The PDK used here is IHP SG13G2 with a modified .lib file: the timing, capacitance and power values were changed, while the .lef, .gds and wire RC files are unchanged. All results below are for the modified .lib, and differ from what the original PDK gives.

$ cat config.mk
export PLATFORM = ihp-sg13g2
export DESIGN_NAME = division_control_unit
export DESIGN_NICKNAME = d
export VERILOG_FILES = /design/src/rtl/division_control_unit.sv
export SDC_FILE = /design/constraint.sdc
export NUM_CORES = 1
export LEC_CHECK = 0
export ABC_CLOCK_PERIOD_IN_PS = 6300
export BUFFER_PORTS_ARGS = -buffer_cell sg13g2_buf_2
export CORE_UTILIZATION = 55
export CTS_BUF_LIST = sg13g2_buf_4 sg13g2_buf_8
export CTS_CLUSTER_DIAMETER = 80
export DETAILED_ROUTE_END_ITERATION = 8
export HOLD_SLACK_MARGIN = 0.03
export LIB_FILES = /design/modified/sg13g2_stdcell_typ_1p20V_25C.lib
export PLACE_DENSITY = 0.81
export SLEW_MARGIN = 25
export SYNTH_ARGS = -nofsm -noshare
export SYNTH_HDL_FRONTEND = slang
export SYNTH_SLANG_ARGS = --single-unit
export TNS_END_PERCENT = 100
$ cat constraint.sdc
create_clock -name clk_i -period 6.3 [get_ports clk_i]
set_clock_uncertainty 0.15 [all_clocks]
set_input_delay 0.63 -clock clk_i [delete_from_list [all_inputs] [get_ports clk_i]]
set_output_delay 0.63 -clock clk_i [all_outputs]
set_load 0.03 [all_outputs]
$ cat src/rtl/division_control_unit.sv
// Sequences an external multi-cycle unsigned divider for DIV/DIVU/REM/REMU, with sign fix-up and divide-by-zero/overflow bypass.
// Optional feature: `DIVCTL_RESULT_REUSE_EN keeps the last divider result so a repeated operand pair skips the divider.
module division_control_unit (
   input  logic        clk_i,
   input  logic        rst_i,
   input  logic        valid_i,
   output logic        ready_o,
   input  logic [1:0]  op_i,
   input  logic [31:0] operand1_i,
   input  logic [31:0] operand2_i,
   input  logic        flush_i,
   output logic        div_start_o,
   output logic [31:0] div_dividend_o,
   output logic [31:0] div_divisor_o,
   input  logic        div_done_i,
   input  logic [31:0] div_quotient_i,
   input  logic [31:0] div_remainder_i,
   output logic        div_abort_o,
   output logic [31:0] result_o,
   output logic        result_valid_o,
   input  logic        result_ready_i,
   output logic        busy_o
);

   typedef enum logic [2:0] {
      S_IDLE  = 3'd0,
      S_ISSUE = 3'd1,
      S_WAIT  = 3'd2,
      S_FIX   = 3'd3,
      S_DONE  = 3'd4
   } state_t;

   state_t      r_state;
   state_t      w_next;

   logic        w_accept;
   logic        w_signed;
   logic        w_div_zero;
   logic        w_overflow;
   logic        w_hit;
   logic        w_direct;
   logic        w_capture;
   logic [31:0] w_mag1;
   logic [31:0] w_mag2;
   logic [31:0] w_ent_quo;
   logic [31:0] w_ent_rem;

   logic        r_rem_sel;
   logic        r_signed;
   logic        r_neg1;
   logic        r_neg2;
   logic        r_nocorr;
   logic [31:0] r_mag1;
   logic [31:0] r_mag2;
   logic [31:0] r_quo;
   logic [31:0] r_rem;
   logic [31:0] r_result;

   logic        w_neg_q;
   logic        w_neg_r;
   logic [31:0] w_fix_q;
   logic [31:0] w_fix_r;

   // op_i[0] selects unsigned, op_i[1] selects remainder
   assign w_signed   = ~op_i[0];
   assign w_accept   = valid_i & ready_o & ~flush_i;
   assign w_mag1     = (w_signed & operand1_i[31]) ? (~operand1_i + 32'd1) : operand1_i;
   assign w_mag2     = (w_signed & operand2_i[31]) ? (~operand2_i + 32'd1) : operand2_i;
   assign w_div_zero = (operand2_i == 32'd0);
   assign w_overflow = w_signed & (operand1_i == 32'h8000_0000) & (operand2_i == 32'hFFFF_FFFF);
   assign w_direct   = w_div_zero | w_overflow | w_hit;
   assign w_capture  = (r_state == S_WAIT) & div_done_i & ~flush_i;

`ifdef DIVCTL_RESULT_REUSE_EN
   logic        r_ent_vld;
   logic        r_ent_signed;
   logic [31:0] r_ent_op1;
   logic [31:0] r_ent_op2;
   logic [31:0] r_ent_quo;
   logic [31:0] r_ent_rem;
   logic [31:0] r_op1;
   logic [31:0] r_op2;

   // Special-case operands never reach the divider, so a hit is always a normal request
   assign w_hit     = r_ent_vld & (r_ent_op1 == operand1_i) & (r_ent_op2 == operand2_i)
                    & (r_ent_signed == w_signed);
   assign w_ent_quo = r_ent_quo;
   assign w_ent_rem = r_ent_rem;

   always_ff @(posedge clk_i or negedge rst_i) begin
      if (!rst_i) begin
         r_op1        <= 32'd0;
         r_op2        <= 32'd0;
         r_ent_vld    <= 1'b0;
         r_ent_signed <= 1'b0;
         r_ent_op1    <= 32'd0;
         r_ent_op2    <= 32'd0;
         r_ent_quo    <= 32'd0;
         r_ent_rem    <= 32'd0;
      end else begin
         if (w_accept) begin
            r_op1 <= operand1_i;
            r_op2 <= operand2_i;
         end
         if (flush_i) begin
            r_ent_vld <= 1'b0;
         end else if (w_capture) begin
            r_ent_vld    <= 1'b1;
            r_ent_signed <= r_signed;
            r_ent_op1    <= r_op1;
            r_ent_op2    <= r_op2;
            r_ent_quo    <= div_quotient_i;
            r_ent_rem    <= div_remainder_i;
         end
      end
   end
`else
   assign w_hit     = 1'b0;
   assign w_ent_quo = 32'd0;
   assign w_ent_rem = 32'd0;
`endif

   always_ff @(posedge clk_i or negedge rst_i) begin
      if (!rst_i) begin
         r_state <= S_IDLE;
      end else begin
         r_state <= w_next;
      end
   end

   always_comb begin
      w_next = r_state;
      if (flush_i) begin
         w_next = S_IDLE;
      end else begin
         unique case (r_state)
            S_IDLE:  if (w_accept) w_next = w_direct ? S_FIX : S_ISSUE;
            S_ISSUE: w_next = S_WAIT;
            S_WAIT:  if (div_done_i) w_next = S_FIX;
            S_FIX:   w_next = S_DONE;
            S_DONE:  if (result_ready_i) w_next = S_IDLE;
            default: w_next = S_IDLE;
         endcase
      end
   end

   always_comb begin
      ready_o        = 1'b0;
      div_start_o    = 1'b0;
      div_abort_o    = 1'b0;
      result_valid_o = 1'b0;
      busy_o         = 1'b1;
      unique case (r_state)
         S_IDLE: begin
            ready_o = rst_i;
            busy_o  = 1'b0;
         end
         S_ISSUE: begin
            div_start_o = ~flush_i;
            div_abort_o = flush_i;
         end
         S_WAIT:  div_abort_o    = flush_i;
         S_DONE:  result_valid_o = 1'b1;
         default: busy_o         = 1'b1;
      endcase
   end

   // Special cases load final-form raw values: the zero-divisor remainder already is the signed dividend
   always_ff @(posedge clk_i or negedge rst_i) begin
      if (!rst_i) begin
         r_rem_sel <= 1'b0;
         r_signed  <= 1'b0;
         r_neg1    <= 1'b0;
         r_neg2    <= 1'b0;
         r_nocorr  <= 1'b0;
         r_mag1    <= 32'd0;
         r_mag2    <= 32'd0;
         r_quo     <= 32'd0;
         r_rem     <= 32'd0;
         r_result  <= 32'd0;
      end else begin
         if (w_accept) begin
            r_rem_sel <= op_i[1];
            r_signed  <= w_signed;
            r_neg1    <= w_signed & operand1_i[31];
            r_neg2    <= w_signed & operand2_i[31];
            r_nocorr  <= w_div_zero | w_overflow;
            r_mag1    <= w_mag1;
            r_mag2    <= w_mag2;
            if (w_div_zero) begin
               r_quo <= 32'hFFFF_FFFF;
               r_rem <= operand1_i;
            end else if (w_overflow) begin
               r_quo <= 32'h8000_0000;
               r_rem <= 32'd0;
            end else if (w_hit) begin
               r_quo <= w_ent_quo;
               r_rem <= w_ent_rem;
            end
         end else if (w_capture) begin
            r_quo <= div_quotient_i;
            r_rem <= div_remainder_i;
         end
         if ((r_state == S_FIX) && !flush_i) begin
            r_result <= r_rem_sel ? w_fix_r : w_fix_q;
         end
      end
   end

   assign w_neg_q = r_signed & ~r_nocorr & (r_neg1 ^ r_neg2);
   assign w_neg_r = r_signed & ~r_nocorr & r_neg1;
   assign w_fix_q = w_neg_q ? (~r_quo + 32'd1) : r_quo;
   assign w_fix_r = w_neg_r ? (~r_rem + 32'd1) : r_rem;

   assign div_dividend_o = r_mag1;
   assign div_divisor_o  = r_mag2;
   assign result_o       = r_result;

endmodule

$ cat ihp-sg13g2_excerpts/config.mk
# Excerpt of ihp-sg13g2/config.mk
# The design's config.mk overrides what is set with ?=.
export DONT_USE_CELLS += \
sg13g2_lgcp_1 \
sg13g2_sighold \
sg13g2_slgcp_1 \
sg13g2_dfrbp_2
export IO_PLACER_V ?= Metal2
export IO_PLACER_H ?= Metal3
export CORE_MARGIN ?= 17.5
export PLACE_DENSITY ?= 0.65
export MIN_ROUTING_LAYER    ?= Metal2
export MAX_ROUTING_LAYER    ?= Metal5
$ cat ihp-sg13g2_excerpts/tech.lef
# Excerpt of ihp-sg13g2/lef/sg13g2_tech.lef
LAYER Metal2
  TYPE ROUTING ;
  DIRECTION VERTICAL ;
  PITCH 0.48 ;
  WIDTH 0.20 ;
END Metal2
LAYER Metal3
  TYPE ROUTING ;
  DIRECTION HORIZONTAL ;
  PITCH 0.42 ;
  WIDTH 0.20 ;
END Metal3
LAYER Metal4
  TYPE ROUTING ;
  DIRECTION VERTICAL ;
  PITCH 0.48 ;
  WIDTH 0.20 ;
END Metal4
LAYER Metal5
  TYPE ROUTING ;
  DIRECTION HORIZONTAL ;
  PITCH 0.42 ;
  WIDTH 0.20 ;
END Metal5
# Excerpt of ihp-sg13g2/lef/sg13g2_stdcell.lef
SITE CoreSite
  CLASS CORE ;
  SIZE 0.48 BY 3.78 ;
END CoreSite
$ cat ihp-sg13g2_excerpts/setRC.tcl
# Excerpt of ihp-sg13g2/setRC.tcl
# Resistance in kohm and capacitance in pF, per um of wire. Final timing uses extracted values instead.
set_layer_rc -layer Metal2 -resistance 2.53519E-03 -capacitance 1.69121E-04
set_layer_rc -layer Metal3 -resistance 1.54329E-03 -capacitance 1.82832E-04
set_layer_rc -layer Metal4 -resistance 6.31424E-04 -capacitance 1.66454E-04
set_layer_rc -layer Metal5 -resistance 6.84051E-04 -capacitance 8.57431E-05
set_wire_rc -signal -resistance 2.07259E-03 -capacitance 1.73072E-04
set_wire_rc -clock -resistance 2.48603E-03 -capacitance 1.44812E-04
$ cat ihp-sg13g2_excerpts/modified/cells.lib
/* modified .lib (not the original values) */
/* Excerpt of the modified library that the flow read. Cells: for some kinds of gate, the type with
   the most total area after synthesis of run 1. Some cells of the worst setup path after layout of
   run 1 are included. Some of that path's arcs have their delay table, with only the index points
   near the path's slews and loads. Further tables are examples, with their first few index points
   only. Everything else is left out. */
/* /design/modified/sg13g2_stdcell_typ_1p20V_25C.lib (modified) */
library (sg13g2_stdcell_typ_1p20V_25C) {
  delay_model : table_lookup;
  capacitive_load_unit (1,pf);
  leakage_power_unit : "1pW";
  time_unit : "1ns";
  voltage_unit : "1V";
  nom_voltage : 1.2;
  power_lut_template (POWER_7x7ds1) {
    variable_1 : input_transition_time;
    variable_2 : total_output_net_capacitance;
  }
  lu_table_template (TIMING_DELAY_7x7ds1) {
    variable_1 : input_net_transition;
    variable_2 : total_output_net_capacitance;
  }
  power_lut_template (passive_POWER_7x1ds1) {
    variable_1 : input_transition_time;
  }
  cell (sg13g2_a21oi_1) {
    area : 9.072;
    cell_leakage_power : 56.0937;
    pin (Y) {
      direction : "output";
      function : "!((A1*A2)+B1)";
      timing () {
        related_pin : "A1";
        timing_sense : negative_unate;
        timing_type : combinational;
        cell_rise (TIMING_DELAY_7x7ds1) {
          index_1 ("0.0186, 0.0966");
          index_2 ("0.001, 0.0234");
          values ( \
            "0.0586378, 0.223379", \
            "0.0908097, 0.263952" \
          );
        }
      }
    }
    pin (A1) {
      direction : "input";
      capacitance : 0.0030742;
      rise_capacitance : 0.00304564;
      fall_capacitance : 0.00310276;
    }
    pin (A2) {
      direction : "input";
      capacitance : 0.00311048;
      rise_capacitance : 0.00315774;
      fall_capacitance : 0.00306322;
    }
    pin (B1) {
      direction : "input";
      capacitance : 0.00293586;
      rise_capacitance : 0.00300778;
      fall_capacitance : 0.00286395;
    }
  }
  cell (sg13g2_and2_1) {
    area : 9.072;
    cell_leakage_power : 82.566;
    pin (X) {
      direction : "output";
      function : "(A*B)";
      timing () {
        related_pin : "A";
        timing_sense : positive_unate;
        timing_type : combinational;
        cell_rise (TIMING_DELAY_7x7ds1) {
          index_1 ("0.0186, 0.0966");
          index_2 ("0.001, 0.0234, 0.039");
          values ( \
            "0.0656345, 0.133731, 0.176997", \
            "0.0975023, 0.166563, 0.209753" \
          );
        }
      }
    }
    pin (A) {
      direction : "input";
      capacitance : 0.00239001;
      rise_capacitance : 0.00239171;
      fall_capacitance : 0.0023883;
    }
    pin (B) {
      direction : "input";
      capacitance : 0.00238395;
      rise_capacitance : 0.00243413;
      fall_capacitance : 0.00233378;
    }
  }
  cell (sg13g2_buf_1) {
    area : 7.2576;
    cell_leakage_power : 98.1821;
    pin (X) {
      direction : "output";
      function : "A";
      timing () {
        related_pin : "A";
        timing_sense : positive_unate;
        timing_type : combinational;
        cell_fall (TIMING_DELAY_7x7ds1) {
          index_1 ("0.0966, 0.174, 0.3294, 0.6408");
          index_2 ("0.0234, 0.039, 0.0648");
          values ( \
            "0.16772, 0.20896, 0.276739", \
            "0.192888, 0.234256, 0.302216", \
            "0.229615, 0.270871, 0.338907", \
            "0.279981, 0.321279, 0.389152" \
          );
        }
      }
    }
    pin (A) {
      direction : "input";
      capacitance : 0.00235393;
      rise_capacitance : 0.00238444;
      fall_capacitance : 0.00232341;
    }
  }
  cell (sg13g2_dfrbpq_1) {
    area : 48.9888;
    cell_leakage_power : 301.204;
    pin (Q) {
      direction : "output";
      function : "IQ";
      timing () {
        related_pin : "CLK";
        timing_sense : non_unate;
        timing_type : rising_edge;
        cell_rise (TIMING_DELAY_7x7ds1) {
          index_1 ("0.0186, 0.0966");
          index_2 ("0.001, 0.0234, 0.039");
          values ( \
            "0.179759, 0.254789, 0.304603", \
            "0.222965, 0.298657, 0.348604" \
          );
        }
      }
    }
    pin (CLK) {
      direction : "input";
      capacitance : 0.00384986;
      rise_capacitance : 0.0041274;
      fall_capacitance : 0.00352605;
      internal_power () {
        rise_power (passive_POWER_7x1ds1) {
          index_1 ("0.0186, 0.0966");
          values ( \
            "0.0107154, 0.0103407" \
          );
        }
      }
    }
    pin (D) {
      direction : "input";
      capacitance : 0.00197327;
      rise_capacitance : 0.00195925;
      fall_capacitance : 0.00198731;
    }
    pin (RESET_B) {
      direction : "input";
      capacitance : 0.00707046;
      rise_capacitance : 0.00708426;
      fall_capacitance : 0.00705895;
    }
    ff (IQ,IQN) {
      clear : "RESET_B'";
      clocked_on : "CLK";
      next_state : "D";
    }
  }
  cell (sg13g2_inv_1) {
    area : 5.4432;
    cell_leakage_power : 43.4722;
    pin (Y) {
      direction : "output";
      function : "!(A)";
      timing () {
        related_pin : "A";
        timing_sense : negative_unate;
        timing_type : combinational;
        cell_rise (TIMING_DELAY_7x7ds1) {
          index_1 ("0.0186, 0.0966");
          index_2 ("0.001, 0.0234, 0.039");
          values ( \
            "0.0176856, 0.0730113, 0.110198", \
            "0.0342567, 0.109546, 0.148214" \
          );
        }
      }
    }
    pin (A) {
      direction : "input";
      capacitance : 0.0028101;
      rise_capacitance : 0.00286082;
      fall_capacitance : 0.0027594;
    }
  }
  cell (sg13g2_mux2_1) {
    area : 18.144;
    cell_leakage_power : 189.681;
    pin (X) {
      direction : "output";
      function : "(!S*A0)+(S*A1)";
      timing () {
        related_pin : "A0";
        timing_sense : positive_unate;
        timing_type : combinational;
        cell_rise (TIMING_DELAY_7x7ds1) {
          index_1 ("0.0186, 0.0966, 0.174");
          index_2 ("0.001, 0.0234, 0.039");
          values ( \
            "0.0894269, 0.169364, 0.21961", \
            "0.129626, 0.209939, 0.260294", \
            "0.156981, 0.238305, 0.288822" \
          );
        }
      }
    }
    pin (A0) {
      direction : "input";
      capacitance : 0.00350349;
      rise_capacitance : 0.00355699;
      fall_capacitance : 0.00344998;
    }
    pin (A1) {
      direction : "input";
      capacitance : 0.00363461;
      rise_capacitance : 0.00368789;
      fall_capacitance : 0.00358132;
    }
    pin (S) {
      direction : "input";
      capacitance : 0.00636339;
      rise_capacitance : 0.0064217;
      fall_capacitance : 0.00630508;
    }
  }
  cell (sg13g2_nand3_1) {
    area : 9.072;
    cell_leakage_power : 60.1575;
    pin (Y) {
      direction : "output";
      function : "!(A*B*C)";
      timing () {
        related_pin : "B";
        timing_sense : negative_unate;
        timing_type : combinational;
        cell_fall (TIMING_DELAY_7x7ds1) {
          index_1 ("0.0186, 0.0966, 0.174");
          index_2 ("0.001, 0.0234");
          values ( \
            "0.0538479, 0.190529", \
            "0.0800939, 0.225296", \
            "0.0974013, 0.257157" \
          );
        }
      }
      timing () {
        related_pin : "C";
        timing_sense : negative_unate;
        timing_type : combinational;
        cell_rise (TIMING_DELAY_7x7ds1) {
          index_1 ("0.0966, 0.174");
          index_2 ("0.001, 0.0234");
          values ( \
            "0.0623711, 0.140988", \
            "0.0800725, 0.17695" \
          );
        }
      }
    }
    pin (A) {
      direction : "input";
      capacitance : 0.00359971;
      rise_capacitance : 0.00364467;
      fall_capacitance : 0.00355475;
    }
    pin (B) {
      direction : "input";
      capacitance : 0.00376186;
      rise_capacitance : 0.00389364;
      fall_capacitance : 0.00363009;
    }
    pin (C) {
      direction : "input";
      capacitance : 0.00372396;
      rise_capacitance : 0.00387531;
      fall_capacitance : 0.00357261;
    }
  }
  cell (sg13g2_nor2_1) {
    area : 7.2576;
    cell_leakage_power : 40.6325;
    pin (Y) {
      direction : "output";
      function : "!(A+B)";
    }
    pin (A) {
      direction : "input";
      capacitance : 0.00364882;
      rise_capacitance : 0.00361462;
      fall_capacitance : 0.00368302;
    }
    pin (B) {
      direction : "input";
      capacitance : 0.00350287;
      rise_capacitance : 0.00359132;
      fall_capacitance : 0.00341441;
    }
  }
  cell (sg13g2_nor4_2) {
    area : 21.7728;
    pin (Y) {
      direction : "output";
      function : "!(A+B+C+D)";
      timing () {
        related_pin : "C";
        timing_sense : negative_unate;
        timing_type : combinational;
        cell_rise (TIMING_DELAY_7x7ds1) {
          index_1 ("0.0186, 0.0966, 0.174, 0.3294, 0.6408");
          index_2 ("0.001, 0.0468");
          values ( \
            "0.0942343, 0.377501", \
            "0.11862, 0.404408", \
            "0.135012, 0.429425", \
            "0.158524, 0.480115", \
            "0.189663, 0.57187" \
          );
        }
      }
    }
    pin (A) {
      direction : "input";
      capacitance : 0.00691066;
      rise_capacitance : 0.00683082;
      fall_capacitance : 0.00699048;
    }
    pin (B) {
      direction : "input";
      capacitance : 0.00686059;
      rise_capacitance : 0.00683977;
      fall_capacitance : 0.0068814;
    }
    pin (C) {
      direction : "input";
      capacitance : 0.00680647;
      rise_capacitance : 0.00684018;
      fall_capacitance : 0.00677276;
    }
    pin (D) {
      direction : "input";
      capacitance : 0.00664076;
      rise_capacitance : 0.00686242;
      fall_capacitance : 0.00641911;
    }
  }
  cell (sg13g2_o21ai_1) {
    area : 9.072;
    cell_leakage_power : 120.308;
    pin (Y) {
      direction : "output";
      function : "!((A1+A2)*B1)";
      timing () {
        related_pin : "A1";
        timing_sense : negative_unate;
        timing_type : combinational;
        cell_rise (TIMING_DELAY_7x7ds1) {
          index_1 ("0.0186, 0.0966");
          index_2 ("0.001, 0.0234, 0.039");
          values ( \
            "0.0949149, 0.31755, 0.469997", \
            "0.135395, 0.363565, 0.516414" \
          );
        }
      }
      internal_power () {
        related_pin : "B1";
        rise_power (POWER_7x7ds1) {
          index_1 ("0.0186, 0.0966");
          index_2 ("0.001, 0.0234");
          values ( \
            "0.0021922, 0.00285698", \
            "0.00199367, 0.00255146" \
          );
        }
      }
    }
    pin (A1) {
      direction : "input";
      capacitance : 0.00323669;
      rise_capacitance : 0.00332561;
      fall_capacitance : 0.00314776;
    }
    pin (A2) {
      direction : "input";
      capacitance : 0.00320698;
      rise_capacitance : 0.00338644;
      fall_capacitance : 0.00302751;
    }
    pin (B1) {
      direction : "input";
      capacitance : 0.00308124;
      rise_capacitance : 0.00316764;
      fall_capacitance : 0.00299485;
    }
  }
  cell (sg13g2_or3_1) {
    area : 12.7008;
    cell_leakage_power : 93.8807;
    pin (X) {
      direction : "output";
      function : "(A+B+C)";
      timing () {
        related_pin : "A";
        timing_sense : positive_unate;
        timing_type : combinational;
        cell_rise (TIMING_DELAY_7x7ds1) {
          index_1 ("0.0186, 0.0966");
          index_2 ("0.001, 0.0234, 0.039");
          values ( \
            "0.0839233, 0.171856, 0.228679", \
            "0.137075, 0.22552, 0.282291" \
          );
        }
      }
    }
    pin (A) {
      direction : "input";
      capacitance : 0.00241263;
      rise_capacitance : 0.00242247;
      fall_capacitance : 0.0024028;
    }
    pin (B) {
      direction : "input";
      capacitance : 0.0023507;
      rise_capacitance : 0.00238487;
      fall_capacitance : 0.00231652;
    }
    pin (C) {
      direction : "input";
      capacitance : 0.00223486;
      rise_capacitance : 0.00232443;
      fall_capacitance : 0.00214531;
    }
  }
  cell (sg13g2_xnor2_1) {
    area : 14.5152;
    cell_leakage_power : 109.07;
    pin (Y) {
      direction : "output";
      function : "!(A^B)";
      timing () {
        related_pin : "A";
        timing_sense : non_unate;
        timing_type : combinational;
        cell_rise (TIMING_DELAY_7x7ds1) {
          index_1 ("0.0186, 0.0966, 0.174");
          index_2 ("0.001, 0.0234");
          values ( \
            "0.0565719, 0.193872", \
            "0.0852153, 0.227326", \
            "0.103009, 0.256222" \
          );
        }
      }
      internal_power () {
        related_pin : "B";
        rise_power (POWER_7x7ds1) {
          index_1 ("0.0186, 0.0966, 0.174");
          index_2 ("0.001, 0.0234, 0.039");
          values ( \
            "0.0137616, 0.0137044, 0.0133922", \
            "0.0131782, 0.013451, 0.0133847", \
            "0.0131879, 0.0134751, 0.0133799" \
          );
        }
      }
    }
    pin (A) {
      direction : "input";
      capacitance : 0.00803916;
      rise_capacitance : 0.00808662;
      fall_capacitance : 0.0079917;
    }
    pin (B) {
      direction : "input";
      capacitance : 0.00727628;
      rise_capacitance : 0.00730674;
      fall_capacitance : 0.00724582;
    }
  }
}
The following results are with the modified .lib, not the original.
Word-level counts from Yosys, hierarchy flattened:

Index checks and enable logic that the tools add are counted.

* register bits: 168
* bits of input ports: 136
* output and inout port bits: 101

* add/sub/neg operators: 4
* bitwise gates (word level): 20
* mux-type cells: 24
* reductions and logical operators: 8
* eq/ne operators: 10

Operators by type and width (number)
* $mux W32: 13
* $add A32 B1 Y32 const B: 4
* $not A32 Y32: 4
* $eq A32 B32 Y1 const B: 2
* $logic_not A32 Y1: 1
* $pmux W3 S5: 1
* $mux W3: 4
* $and A1 B1 Y1: 11
* $ne A3 B3 Y1 const B: 3
* $eq A3 B2 Y1 const B: 2
* $mux W1: 5
* $eq A3 B1 Y1 const B: 1
* $eq A3 B3 Y1 const B: 1
* $logic_not A3 Y1: 1
* $ne A3 B1 Y1 const B: 1
* $not A1 Y1: 3
* $reduce_and A3 Y1: 1
* $mux W2: 1
* $reduce_and A2 Y1: 1
* $reduce_bool A2 Y1: 1
* $reduce_or A2 Y1: 1
* $logic_and A1 B1 Y1: 1
* $logic_not A1 Y1: 1
* $or A1 B1 Y1: 1
* $xor A1 B1 Y1: 1

Depth between registers and ports, before layout:

Gate-level depths: netlist of run 1.

* depth after elaboration: 8
* mapped depth: 10
* gate-level depth less buffers: 6

Worst setup path after synthesis of run 1:

No wires, ideal clock.

* kind: input port to flip-flop
* start point: input port operand2_i[18]
* end point: register r_rem[13]
* setup time: 0.160 ns
* arrival: 2.150 ns
* setup slack: 3.840 ns
* required time: 5.990 ns
* stages: 10
* path through: buf_2 or4_1 buf_1 or4_1 nor4_2 and2_1 buf_4 buf_8 a22oi_1 o21ai_1

* cells in the longest elaborated chain, start to end: 4
* elaborated cells on any way between the ends: 7
* classes of those cells: 2 x eq/ne; 2 x mux; 1 x bitwise; 2 x reduce/logical

RTL lines
* start: declaration: RTL line 10 `input logic [31:0] operand2_i,`
* $eq A32 B32 Y1: RTL line 70 `assign w_overflow = w_signed & (operand1_i == 32'h8000_0000) & (operand2_i == 32'hFFFF_FFFF);`
* $and A1 B1 Y1: RTL line 70
* $ne A3 B1 Y1 (no source line)
* $reduce_and A2 Y1 (no source line)
* end signal: assignment: RTL line 192 `r_rem <= operand1_i;`
* end signal: assignment: RTL line 198 `r_rem <= w_ent_rem;`
* end signal: assignment: RTL line 202 `r_rem <= div_remainder_i;`
* end: declaration: RTL line 56 `logic [31:0] r_rem;`

Parallel ways exist; a longest one is shown, timed or not.
A chain may end at the register's enable or synchronous reset.

Final worst setup path of run 1:

* start point: input port operand1_i[1]
* end point: register r_quo[18]

* cells in the longest elaborated chain, start to end: 5

RTL lines
* start: declaration: RTL line 9 `input logic [31:0] operand1_i,`
* $eq A32 B32 Y1: RTL line 70
* $and A1 B1 Y1 (2 in series): RTL line 70
* $ne A3 B1 Y1 (no source line)
* $reduce_and A2 Y1 (no source line)
* end signal: assignment: RTL line 197 `r_quo <= w_ent_quo;`
* end signal: assignment: RTL line 201 `r_quo <= div_quotient_i;`
* end: declaration: RTL line 55 `logic [31:0] r_quo;`

No other way between the ends.

The excerpt's cells in the synthesized netlist of run 1:

Cells by type
* dfrbpq_1: number 168, area of all instances 8230.1 um2
* o21ai_1: number 150, area of all instances 1360.8 um2
* xnor2_1: number 78, area of all instances 1132.2 um2
* nand3_1: number 109, area of all instances 988.8 um2
* buf_1: number 100, area of all instances 725.8 um2
* a21oi_1: number 61, area of all instances 553.4 um2
* nor2_1: number 76, area of all instances 551.6 um2
* mux2_1: number 10, area of all instances 181.4 um2
* inv_1: number 31, area of all instances 168.7 um2
* nor4_2: number 7, area of all instances 152.4 um2
* or3_1: number 9, area of all instances 114.3 um2
* and2_1: number 12, area of all instances 108.9 um2
* types not in the excerpt (21): number 386, area of all instances 3955.5 um2
* all cells: number 1197, area of all instances 18223.9 um2

Cell delays on the worst setup path of the routed design of run 1:

Loads are pin plus wire capacitance. Wire resistance can move a delay away from a plain table lookup.

* kind: input port to flip-flop
* input arrival: 0.6300 ns

Arcs
* buf_2: timing arc A->X, transitions fall->fall, input wire delay 0.0000 ns, input slew 0.0001 ns, fanout 5, load capacitance 0.0374 pF, cell delay 0.1186 ns, output arrival 0.7486 ns
* nor4_2: timing arc C->Y, transitions fall->rise, input wire delay 0.0012 ns, input slew 0.0815 ns, fanout 4, load capacitance 0.0239 pF, cell delay 0.2564 ns, output arrival 1.0062 ns
* nand4_1: timing arc C->Y, transitions rise->fall, input wire delay 0.0004 ns, input slew 0.2598 ns, fanout 7, load capacitance 0.0443 pF, cell delay 0.5106 ns, output arrival 1.5172 ns
* nor4_2: timing arc C->Y, transitions fall->rise, input wire delay 0.0015 ns, input slew 0.5092 ns, fanout 5, load capacitance 0.0296 pF, cell delay 0.3983 ns, output arrival 1.9171 ns
* nand4_1: timing arc C->Y, transitions rise->fall, input wire delay 0.0009 ns, input slew 0.3542 ns, fanout 5, load capacitance 0.0300 pF, cell delay 0.4247 ns, output arrival 2.3426 ns
* buf_1: timing arc A->X, transitions fall->fall, input wire delay 0.0005 ns, input slew 0.3711 ns, fanout 8, load capacitance 0.0387 pF, cell delay 0.2762 ns, output arrival 2.6193 ns
* buf_1: timing arc A->X, transitions fall->fall, input wire delay 0.0010 ns, input slew 0.1504 ns, fanout 8, load capacitance 0.0395 pF, cell delay 0.2274 ns, output arrival 2.8478 ns
* buf_1: timing arc A->X, transitions fall->fall, input wire delay 0.0007 ns, input slew 0.1508 ns, fanout 7, load capacitance 0.0301 pF, cell delay 0.2028 ns, output arrival 3.0512 ns
* buf_1: timing arc A->X, transitions fall->fall, input wire delay 0.0004 ns, input slew 0.1177 ns, fanout 8, load capacitance 0.0379 pF, cell delay 0.2126 ns, output arrival 3.2642 ns
* nand3_1: timing arc C->Y, transitions fall->rise, input wire delay 0.0004 ns, input slew 0.1450 ns, fanout 1, load capacitance 0.0056 pF, cell delay 0.0918 ns, output arrival 3.3564 ns
* nand3_1: timing arc B->Y, transitions rise->fall, input wire delay 0.0000 ns, input slew 0.0654 ns, fanout 1, load capacitance 0.0028 pF, cell delay 0.0812 ns, output arrival 3.4377 ns

* arrival: 3.4377 ns
* required time: 6.3805 ns
* setup slack: 2.9428 ns

The following results are with the modified .lib, not the original.
==> flow_summary_export.csv, run 1 <==
group,metric,value,unit
clocking,htreeDepth,5,
global_routing,grt_first_pass_wirelength,67400,um
worst_setup_path,critPathSlowestCell,"nand4_1",
power_and_ir_drop,ir_drop,0.00452,V
power_and_ir_drop,sw_frac_of_total,22.6,%
synth,synth_area,18200,sq um
sta,finalHoldViolCount,0,
floorplanning,fp.dieH,217,um
sta,timing.setup.tns,0,ns
global_routing,grt_max_degree,17,
status,status,"finished with violations",
cells_and_area,drive_gt1_share,20.4,%
clocking,clock-sinks,168,
floorplanning,start_util,56.5,%
sta,rsz0062_at_grt,"no",
power_and_ir_drop,p_switching,825,uW
synth,syn_avg_cell_area,15.2,sq um
power_and_ir_drop,power.total,3.66,mW
detailed_routing,via_per_inst,6.48,
sta,worst_pin_slew,0.509,ns
synth,synth_seq_cells,168,
placement,portBuffers,236,
worst_setup_path,cpMostUsedCell,"buf_1",
cells_and_area,final_area,21400,sq um
sta,relSlewSlack,79.7,%
synth,ys_types,33,
worst_setup_path,path_buf_inv,5,
placement,gp_congestion,0.595,
worst_setup_path,reg2reg_from,"r_state[0]",
cells_and_area,diodes,0,
clocking,cts-resized-gates,0,
clocking,cts_root_buffer,"buf_8",
synth,ys_seq_area_share,45.2,%
sta,slew_violations,0,
cells_and_area,area_growth_syn_to_layout,17.7,%
power_and_ir_drop,internal_power,2.83,mW
detailed_routing,maxUsedRoutingLayer,"Metal4",
worst_setup_path,endpoint,"r_quo[18]",
floorplanning,num_rows,47,
clocking,postCtsSetupRepairBufs,0,
clocking,worstSkewPairLatency,0.39,ns
detailed_routing,first_pass_iters,4,
cells_and_area,num-nets-final,1622,
status,violations,"fanout limit",
run,maxCapViolCount,0,
sta,holdWs,0.193,ns
detailed_routing,wl_metal3,19900,um
detailed_routing,drc,0,
floorplanning,dieWidth,217,um
clocking,clk_pin_slew_worst_paths,0.03,ns
detailed_routing,antenna_left,0,
detailed_routing,wl_metal4,1970,um
clocking,postCtsHoldBufs,0,
worst_setup_path,reg2regPathDepth,9,
synth,synth_nets,1333,
clocking,cts_tree,"done",
detailed_routing,wl_per_cell,29.7,um
worst_setup_path,path_cells,"buf_2, nor4_2, nand4_1, nor4_2, nand4_1, buf_1, buf_1, buf_1, buf_1, nand3_1, nand3_1",
worst_setup_path,crit_arrival,3.44,ns
worst_setup_path,crit_start,"operand1_i[1]",
floorplanning,taps,0,
sta,min_period,3.36,ns
worst_setup_path,timing.rr.end,"r_quo[18]",
placement,place_ws,2.62,ns
sta,fanout_violations,1,
worst_setup_path,critPathCaptureType,"flop",
worst_setup_path,cp_max_fo,8,
power_and_ir_drop,pwr_density_cell,171,nW/um^2
placement,hpwl,36100,um
clocking,clock_path_buffers,3,
worst_setup_path,crit_required,6.38,ns
power_and_ir_drop,p_clk_share,36.6,%
synth,synth_warnings,1,
global_routing,grt_pass1_vias,9635,
sta,fmax,298,MHz
power_and_ir_drop,p_leak,523,nW
worst_setup_path,cp-start-kind,"primary input",
global_routing,grtUsageTotal,12.3,%
sta,worst_slack,2.94,ns
clocking,cts_buffers,49,
global_routing,antenna_found_initial,0,
detailed_routing,vias,9669,
placement,dpl_cell_area,20200,sq um
detailed_routing,routed_wl,44400,um
synth,synthFlopType,"dfrbpq_1",
worst_setup_path,rrSetupSlack,3.66,ns
worst_setup_path,worst-setup-path-type,"in -> reg",
detailed_routing,metal2Wirelength,22500,um
sta,period_share,53.3,%
floorplanning,design.die.area,47100,sq um
power_and_ir_drop,power_frac_comb,17.9,%
detailed_routing,drtIter0Drc,660,
floorplanning,core_area,32200,sq um
global_routing,gr-total-overflow,0,
floorplanning,boundaryPins,237,
worst_setup_path,slowest_delay,0.51,ns
synth,syn_inst,1197,
worst_setup_path,crit_cells,11,
worst_setup_path,crit_family,"simple AND/OR/NAND/NOR gates",
power_and_ir_drop,seqPwrFrac,45.5,%
hold_path,hp-class,"reg -> reg",
sta,setup_viol,0,
## worst min path at each step
stage / start / endpoint / depth (start not counted)
finish: div_dividend_o[4] / div_dividend_o[4] / 2
global route: div_divisor_o[21] / div_divisor_o[21] / 2
CTS: div_divisor_o[21] / div_divisor_o[21] / 2
detailed placement: div_divisor_o[21] / div_divisor_o[21] / 2
global placement: div_dividend_o[19] / div_dividend_o[19] / 2
floorplan: r_nocorr / r_nocorr / 2
## logic make-up (layout without fill, tap and decap cells)
| group | Yosys count | after routing | synth area share (%) |
|---|---|---|---|
| and+or+nand+nor | 477 | 477 | 23.3 |
| xor gates and xnor gates | 111 | 111 | 8.84 |
| AOI/OAI and AO/OA | 274 | 274 | 14.6 |
| DFF | 168 | 168 | 45.2 |
| buffers and inverters | 157 | 452 | 7.08 |
| muxes | 10 | 10 | 0.996 |
## state kept, by name, summed over array words and instances, names as in the netlist
register / flops
div_divisor_o: 32
r_rem: 32
div_dividend_o: 32
r_neg2: 1
r_signed: 1
r_nocorr: 1
result_o: 32
r_quo: 32
r_neg1: 1
r_state: 3
r_rem_sel: 1
## tightest hold or removal path, delay by kind of cell (launching register included)
kind	cells	cell delay (ns)
AOI/OAI and AO/OA	1	0.06
and+or+nand+nor	1	0.04
DFF	1	0.20
## power groups by stage
stage,registers [mW],logic [mW],clock network [mW]
floorplan,1.73,0.357,0
global placement,1.67,0.638,0
detailed placement,1.68,0.652,0
CTS,1.66,0.654,1.34
global route,1.68,0.704,1.39
finish,1.66,0.656,1.34
## per-stage QoR
step / utilization, % / cells
6_report: 66.5 / 1492
2_1_floorplan: - / 1197
4_1_cts: 66.5 / 1492
5_1_grt: 66.5 / 1492
3_3_place_gp: 62.6 / 1435
3_5_place_dp: 62.6 / 1435
## cell usage in the layout (no fill, tap or decap), types with 4 or more instances in the layout
master / n
nand3b_1: 4
nor4_2: 7
buf_4: 8
dfrbpq_1: 168
nor2_1: 76
and3_1: 7
buf_8: 49
nor4_1: 25
or3_1: 9
or2_1: 10
nand4_1: 16
and4_1: 4
nand2b_1: 12
nand3_1: 109
nor2b_1: 7
mux2_1: 10
a22oi_1: 45
a221oi_1: 14
xor2_1: 33
a21oi_1: 61
or4_1: 7
nor3_1: 34
buf_2: 236
o21ai_1: 150
buf_1: 128
nand2_1: 134
a21o_1: 4
and2_1: 12
xnor2_1: 78
inv_1: 31
## routing by layer
metal	global-route usage [%]	up-vias
Metal2	30.8	4497
Metal1	-	4861
Metal4	0.0651	0
Metal5	0	-
Metal3	19.6	311
## cells in the mapped netlist, types with 25 or more instances
cell | count | area (sq um)
a21oi_1 | 61 | 553
a22oi_1 | 45 | 488
buf_1 | 100 | 726
dfrbpq_1 | 168 | 8230
inv_1 | 31 | 169
nand2_1 | 134 | 973
nand3_1 | 109 | 989
nor2_1 | 76 | 552
nor3_1 | 34 | 308
nor4_1 | 25 | 272
o21ai_1 | 150 | 1360
xnor2_1 | 78 | 1130
xor2_1 | 33 | 479
## area by class of cell
cell class,count,area (sq um)
Fill cell,1602,10800
Timing Repair Buffer,364,3070
Multi-Input combinational cell,872,8710
Inverter,31,169
Clock buffer,57,1270
Sequential cell,168,8230
No activity file was read; power rests on OpenSTA's default activity.
==> inputs of run 2 (changes only) <==
Settings changed: ABC_CLOCK_PERIOD_IN_PS 6300 to 3450.
Clock period 6.3 ns to 3.45 ns, I/O delays scaled along.
The following results are with the modified .lib, not the original.
==> flow_summary_export.csv, run 2 (synthesis results as in run 1) <==
group,metric,value,unit
detailed_routing,first_pass_iters,5,
sta,fanout_violations,1,
placement,gp_congestion,0.586,
floorplanning,taps,0,
sta,setup_viol,0,
power_and_ir_drop,p_switching,1.50,mW
clocking,cts_root_buffer,"buf_8",
floorplanning,boundaryPins,237,
worst_setup_path,cp-start-kind,"flop",
clocking,clock-sinks,168,
cells_and_area,diodes,0,
detailed_routing,drtIter0Drc,715,
detailed_routing,antenna_left,0,
global_routing,grt_max_degree,17,
global_routing,grt_first_pass_wirelength,68600,um
clocking,cts_buffers,49,
cells_and_area,final_cell_mix,"239 x buf_2, 168 x dfrbpq_1, 150 x o21ai_1",
detailed_routing,wl_per_cell,29.6,um
power_and_ir_drop,p_leak,524,nW
detailed_routing,drc,0,
power_and_ir_drop,seqPwrFrac,45.4,%
power_and_ir_drop,internal_power,5.19,mW
worst_setup_path,crit_required,3.49,ns
clocking,clock_path_buffers,3,
floorplanning,num_rows,47,
global_routing,gr-total-overflow,0,
cells_and_area,fillCellCount,1544,
status,status,"finished with violations",
detailed_routing,vias,9789,
sta,timing.setup.tns,0,ns
sta,min_period,2.41,ns
floorplanning,start_util,56.5,%
worst_setup_path,critPathCaptureType,"flop",
power_and_ir_drop,ir_drop,0.00581,V
global_routing,antenna_found_initial,0,
power_and_ir_drop,power_frac_comb,18.2,%
global_routing,grtUsageTotal,12.4,%
sta,slew_violations,0,
placement,hpwl,36400,um
sta,worst_slack,1.04,ns
cells_and_area,final_common_cell,"buf_2",
hold_path,hp-class,"in -> reg",
cells_and_area,area_growth_syn_to_layout,19.6,%
global_routing,grt_pass1_vias,9804,
clocking,clk_pin_slew_worst_paths,0.04,ns
sta,fmax,414,MHz
sta,relSlewSlack,74.9,%
floorplanning,fp.dieH,217,um
floorplanning,design.die.area,47100,sq um
cells_and_area,num-nets-final,1646,
sta,finalHoldViolCount,0,
sta,rsz0062_at_grt,"no",
run,maxCapViolCount,0,
worst_setup_path,worst-setup-path-type,"reg -> reg",
sta,period_share,69.9,%
clocking,htreeDepth,5,
floorplanning,dieWidth,217,um
placement,place_ws,0.726,ns
worst_setup_path,cp_max_fo,7,
worst_setup_path,rrSetupSlack,1.04,ns
detailed_routing,routed_wl,44800,um
power_and_ir_drop,sw_frac_of_total,22.4,%
power_and_ir_drop,p_clk_share,36.3,%
detailed_routing,via_per_inst,6.46,
clocking,cts_tree,"done",
status,violations,"fanout limit",
placement,portBuffers,236,
worst_setup_path,crit_arrival,2.45,ns
sta,worst_pin_slew,0.630,ns
power_and_ir_drop,pwr_density_cell,307,nW/um^2
cells_and_area,drive_gt1_share,20.3,%
floorplanning,core_area,32200,sq um
clocking,worstSkewPairLatency,0.38,ns
-- run 2: changes by cell type in the layout (fill, tap and decap cells not counted) --
cell,previous run,this run
buf_2,236,239
buf_4,8,9
buf_1,128,130
dlygate4sd3_1,0,18
-- run 2: final cells by class --
type | instances | area [sq um] | share of cell area (%)
clock buffers | 57 | 1270 | 5.84
inverters | 31 | 169 | 0.774
multi-input cells | 872 | 8710 | 39.9
flip-flops and latches | 168 | 8230 | 37.8
repair buffers | 388 | 3420 | 15.7
-- run 2: layer usage --
layer / wire length [um] / GRT usage, %
Metal5: 0 / 0
Metal4: 2180 / 0.521
Metal3: 19800 / 19.6
Metal2: 22800 / 30.8
-- run 2: final timing paths --
path	startpoint	end	cells past startpoint
worst min register to register	div_divisor_o[27]	div_divisor_o[27]	2
worst max register to register	r_quo[10]	result_o[30]	6
worst min-delay path	op_i[1]	r_rem_sel	3
min in group asynchronous	rst_i	r_state[1]	1
max in group asynchronous	rst_i	r_quo[16]	6
worst max-delay path	r_quo[10]	result_o[30]	6
-- run 2: stage by stage --
stage | area [sq um] | utilization (%) | std cells | total power [mW] | hold WS [ns]
3_5_place_dp | 20200 | 62.8 | 1441 | 4.25 | 0.185
2_1_floorplan | 18200 | - | 1197 | 3.80 | 0.180
4_1_cts | 21700 | 67.5 | 1513 | 6.68 | 0.0303
6_report | 21800 | 67.6 | 1516 | 6.69 | 0.0499
3_3_place_gp | 20200 | 62.8 | 1441 | 4.23 | 0.179
5_1_grt | 21800 | 67.6 | 1516 | 6.89 | 0.0318
-- run 2: worst max-delay path: stages (launching register included) --
cell      delay, ns
dfrbpq_1       0.29
nor3_1         0.23
nand4_1        0.46
nor3_1         0.50
a21oi_1        0.23
xnor2_1        0.16
a221oi_1       0.22
-- run 2: power groups by stage --
stage	registers (mW)	logic [mW]	clock network, mW
2_1_floorplan	3.15	0.651	0
3_3_place_gp	3.06	1.17	0
3_5_place_dp	3.06	1.19	0
4_1_cts	3.04	1.21	2.43
5_1_grt	3.06	1.31	2.52
6_report	3.04	1.22	2.43
-- run 2: timing repair --
action,CTS,global route
resized for setup,0,0
hold endpoints to repair,15,3
setup buffers,0,0
hold buffers,15,3
==> inputs of run 3 (changes only) <==
Settings changed: ABC_CLOCK_PERIOD_IN_PS 3450 to 2450.
Clock period 3.45 ns to 2.45 ns, I/O delays scaled along.
The following results are with the modified .lib, not the original.
==> flow_summary_export.csv, run 3 (synthesis results as in run 1) <==
group,metric,value,unit
cells_and_area,final_cells,1636,
clocking,cts_root_buffer,"buf_8",
clocking,htreeDepth,5,
cells_and_area,drive_gt1_share,19.8,%
floorplanning,boundaryPins,237,
detailed_routing,maxUsedRoutingLayer,"Metal5",
cells_and_area,final_cell_mix,"242 x buf_2, 168 x dfrbpq_1, 150 x o21ai_1",
cells_and_area,multi_input_area,8750,sq um
placement,numPlacedInstances,1458,
clocking,worstSkewPairLatency,0.39,ns
detailed_routing,first_pass_iters,5,
power_and_ir_drop,ir_drop,0.00995,V
detailed_routing,vias,11100,
worst_setup_path,crit_required,2.54,ns
power_and_ir_drop,p_leak,494,nW
detailed_routing,via_per_inst,6.80,
sta,relSlewSlack,82.0,%
detailed_routing,antenna_left,0,
sta,worst_pin_slew,0.452,ns
worst_setup_path,cp_max_fo,7,
clocking,cts_buffers,49,
cells_and_area,num-nets-final,1766,
sta,finalHoldViolCount,0,
placement,hpwl,37400,um
sta,setup_viol,1,
detailed_routing,drtIter0Drc,1032,
detailed_routing,drc,0,
global_routing,grtUsageTotal,14.3,%
hold_path,hp-class,"in -> reg",
floorplanning,design.die.area,47100,sq um
floorplanning,core_area,32200,sq um
hold_path,min_path_cells,3,
cells_and_area,fillCellCount,1347,
clocking,clock-sinks,168,
worst_setup_path,crit_arrival,2.55,ns
sta,worst_slack,-0.00719,ns
worst_setup_path,reg2regPathDepth,6,
clocking,cts_tree,"done",
worst_setup_path,critPathCaptureType,"flop",
clocking,clock_path_buffers,3,
floorplanning,taps,0,
status,violations,"fanout limit, setup timing",
global_routing,gr-total-overflow,0,
placement,gp_congestion,0.586,
worst_setup_path,worst-setup-path-type,"in -> reg",
sta,period_share,100,%
cells_and_area,register_area,8230,sq um
cells_and_area,postLayoutCoreUtil,73.5,%
detailed_routing,routed_wl,52800,um
placement,dpl_cell_area,20400,sq um
sta,min_period,2.46,ns
detailed_routing,metal2Wirelength,25900,um
detailed_routing,wl_metal3,21600,um
detailed_routing,wl_metal4,5220,um
sta,fmax,407,MHz
detailed_routing,wl_per_cell,32.2,um
global_routing,grt_max_degree,17,
cells_and_area,area_growth_syn_to_layout,30.0,%
cells_and_area,final_area,23700,sq um
cells_and_area,final_common_cell,"buf_2",
floorplanning,num_rows,47,
status,status,"finished with violations",
run,maxCapViolCount,0,
sta,fanout_violations,1,
sta,slew_violations,0,
floorplanning,dieWidth,217,um
floorplanning,fp.dieH,217,um
worst_setup_path,cp-start-kind,"primary input",
global_routing,antenna_found_initial,0,
global_routing,grt_first_pass_wirelength,77900,um
power_and_ir_drop,pwr_density_cell,409,nW/um^2
placement,portBuffers,236,
floorplanning,start_util,56.5,%
clocking,clk_pin_slew_worst_paths,0.03,ns
cells_and_area,diodes,0,
global_routing,grt_pass1_vias,10500,
## run 3: report_power, final
| part | switching (mW) | internal (mW) |
|---|---|---|
| clock network | 1.00 | 2.47 |
| logic | 1.01 | 0.923 |
| registers | 0.237 | 4.06 |
| total | 2.25 | 7.45 |
## run 3: per-stage QoR
step            TNS, ns  hold WS, ns  total power [mW]  worst slack [ns]
2_1_floorplan         0        0.180              5.36             0.359
3_3_place_gp          0        0.179              5.96             0.223
3_5_place_dp          0        0.185              6.01             0.135
4_1_cts               0       0.0302              9.58           0.00876
5_1_grt         -0.0504       0.0355              9.94           -0.0364
6_report       -0.00719       0.0526              9.70          -0.00719
## run 3: worst max-delay path: stages
cell and delay [ns]:
dlygate4sd3_1 0.43, buf_2 0.14, nor4_2 0.20, nand4_1 0.18
buf_4 0.16, nor4_2 0.12, buf_1 0.27, a21oi_1 0.15
o21ai_1 0.16, dlygate4sd3_1 0.48
## run 3: repair_timing
action / CTS / global route
setup endpoints to repair: 0 / 29
hold buffers: 117 / 0
hold endpoints to repair: 107 / 0
setup buffers: 0 / 4
resized for setup: 0 / 5
## run 3: worst paths after layout
kind / start / end / slack, ns
max: operand1_i[4] / div_dividend_o[31] / -0.007
min: operand1_i[23] / div_dividend_o[23] / 0.05
max reg2reg: r_quo[0] / result_o[28] / 0.23
min reg2reg: div_divisor_o[22] / div_divisor_o[22] / 0.19
max in group asynchronous: rst_i / div_dividend_o[7] / 0.91
min in group asynchronous: rst_i / div_divisor_o[17] / 0.16
## run 3: layout make-up
cell class	instances	share of cell area (%)
multi-input cells	872	36.9
flip-flops and latches	168	34.7
repair buffers	508	22.3
clock buffers	57	5.37
inverters	31	0.712
## run 3: metal layers
layer / vias up / GRT usage, %
Metal1: 5154 / -
Metal2: 5216 / 37.7
Metal3: 749 / 20.4
Metal4: 10 / 1.28
Metal5: - / 0
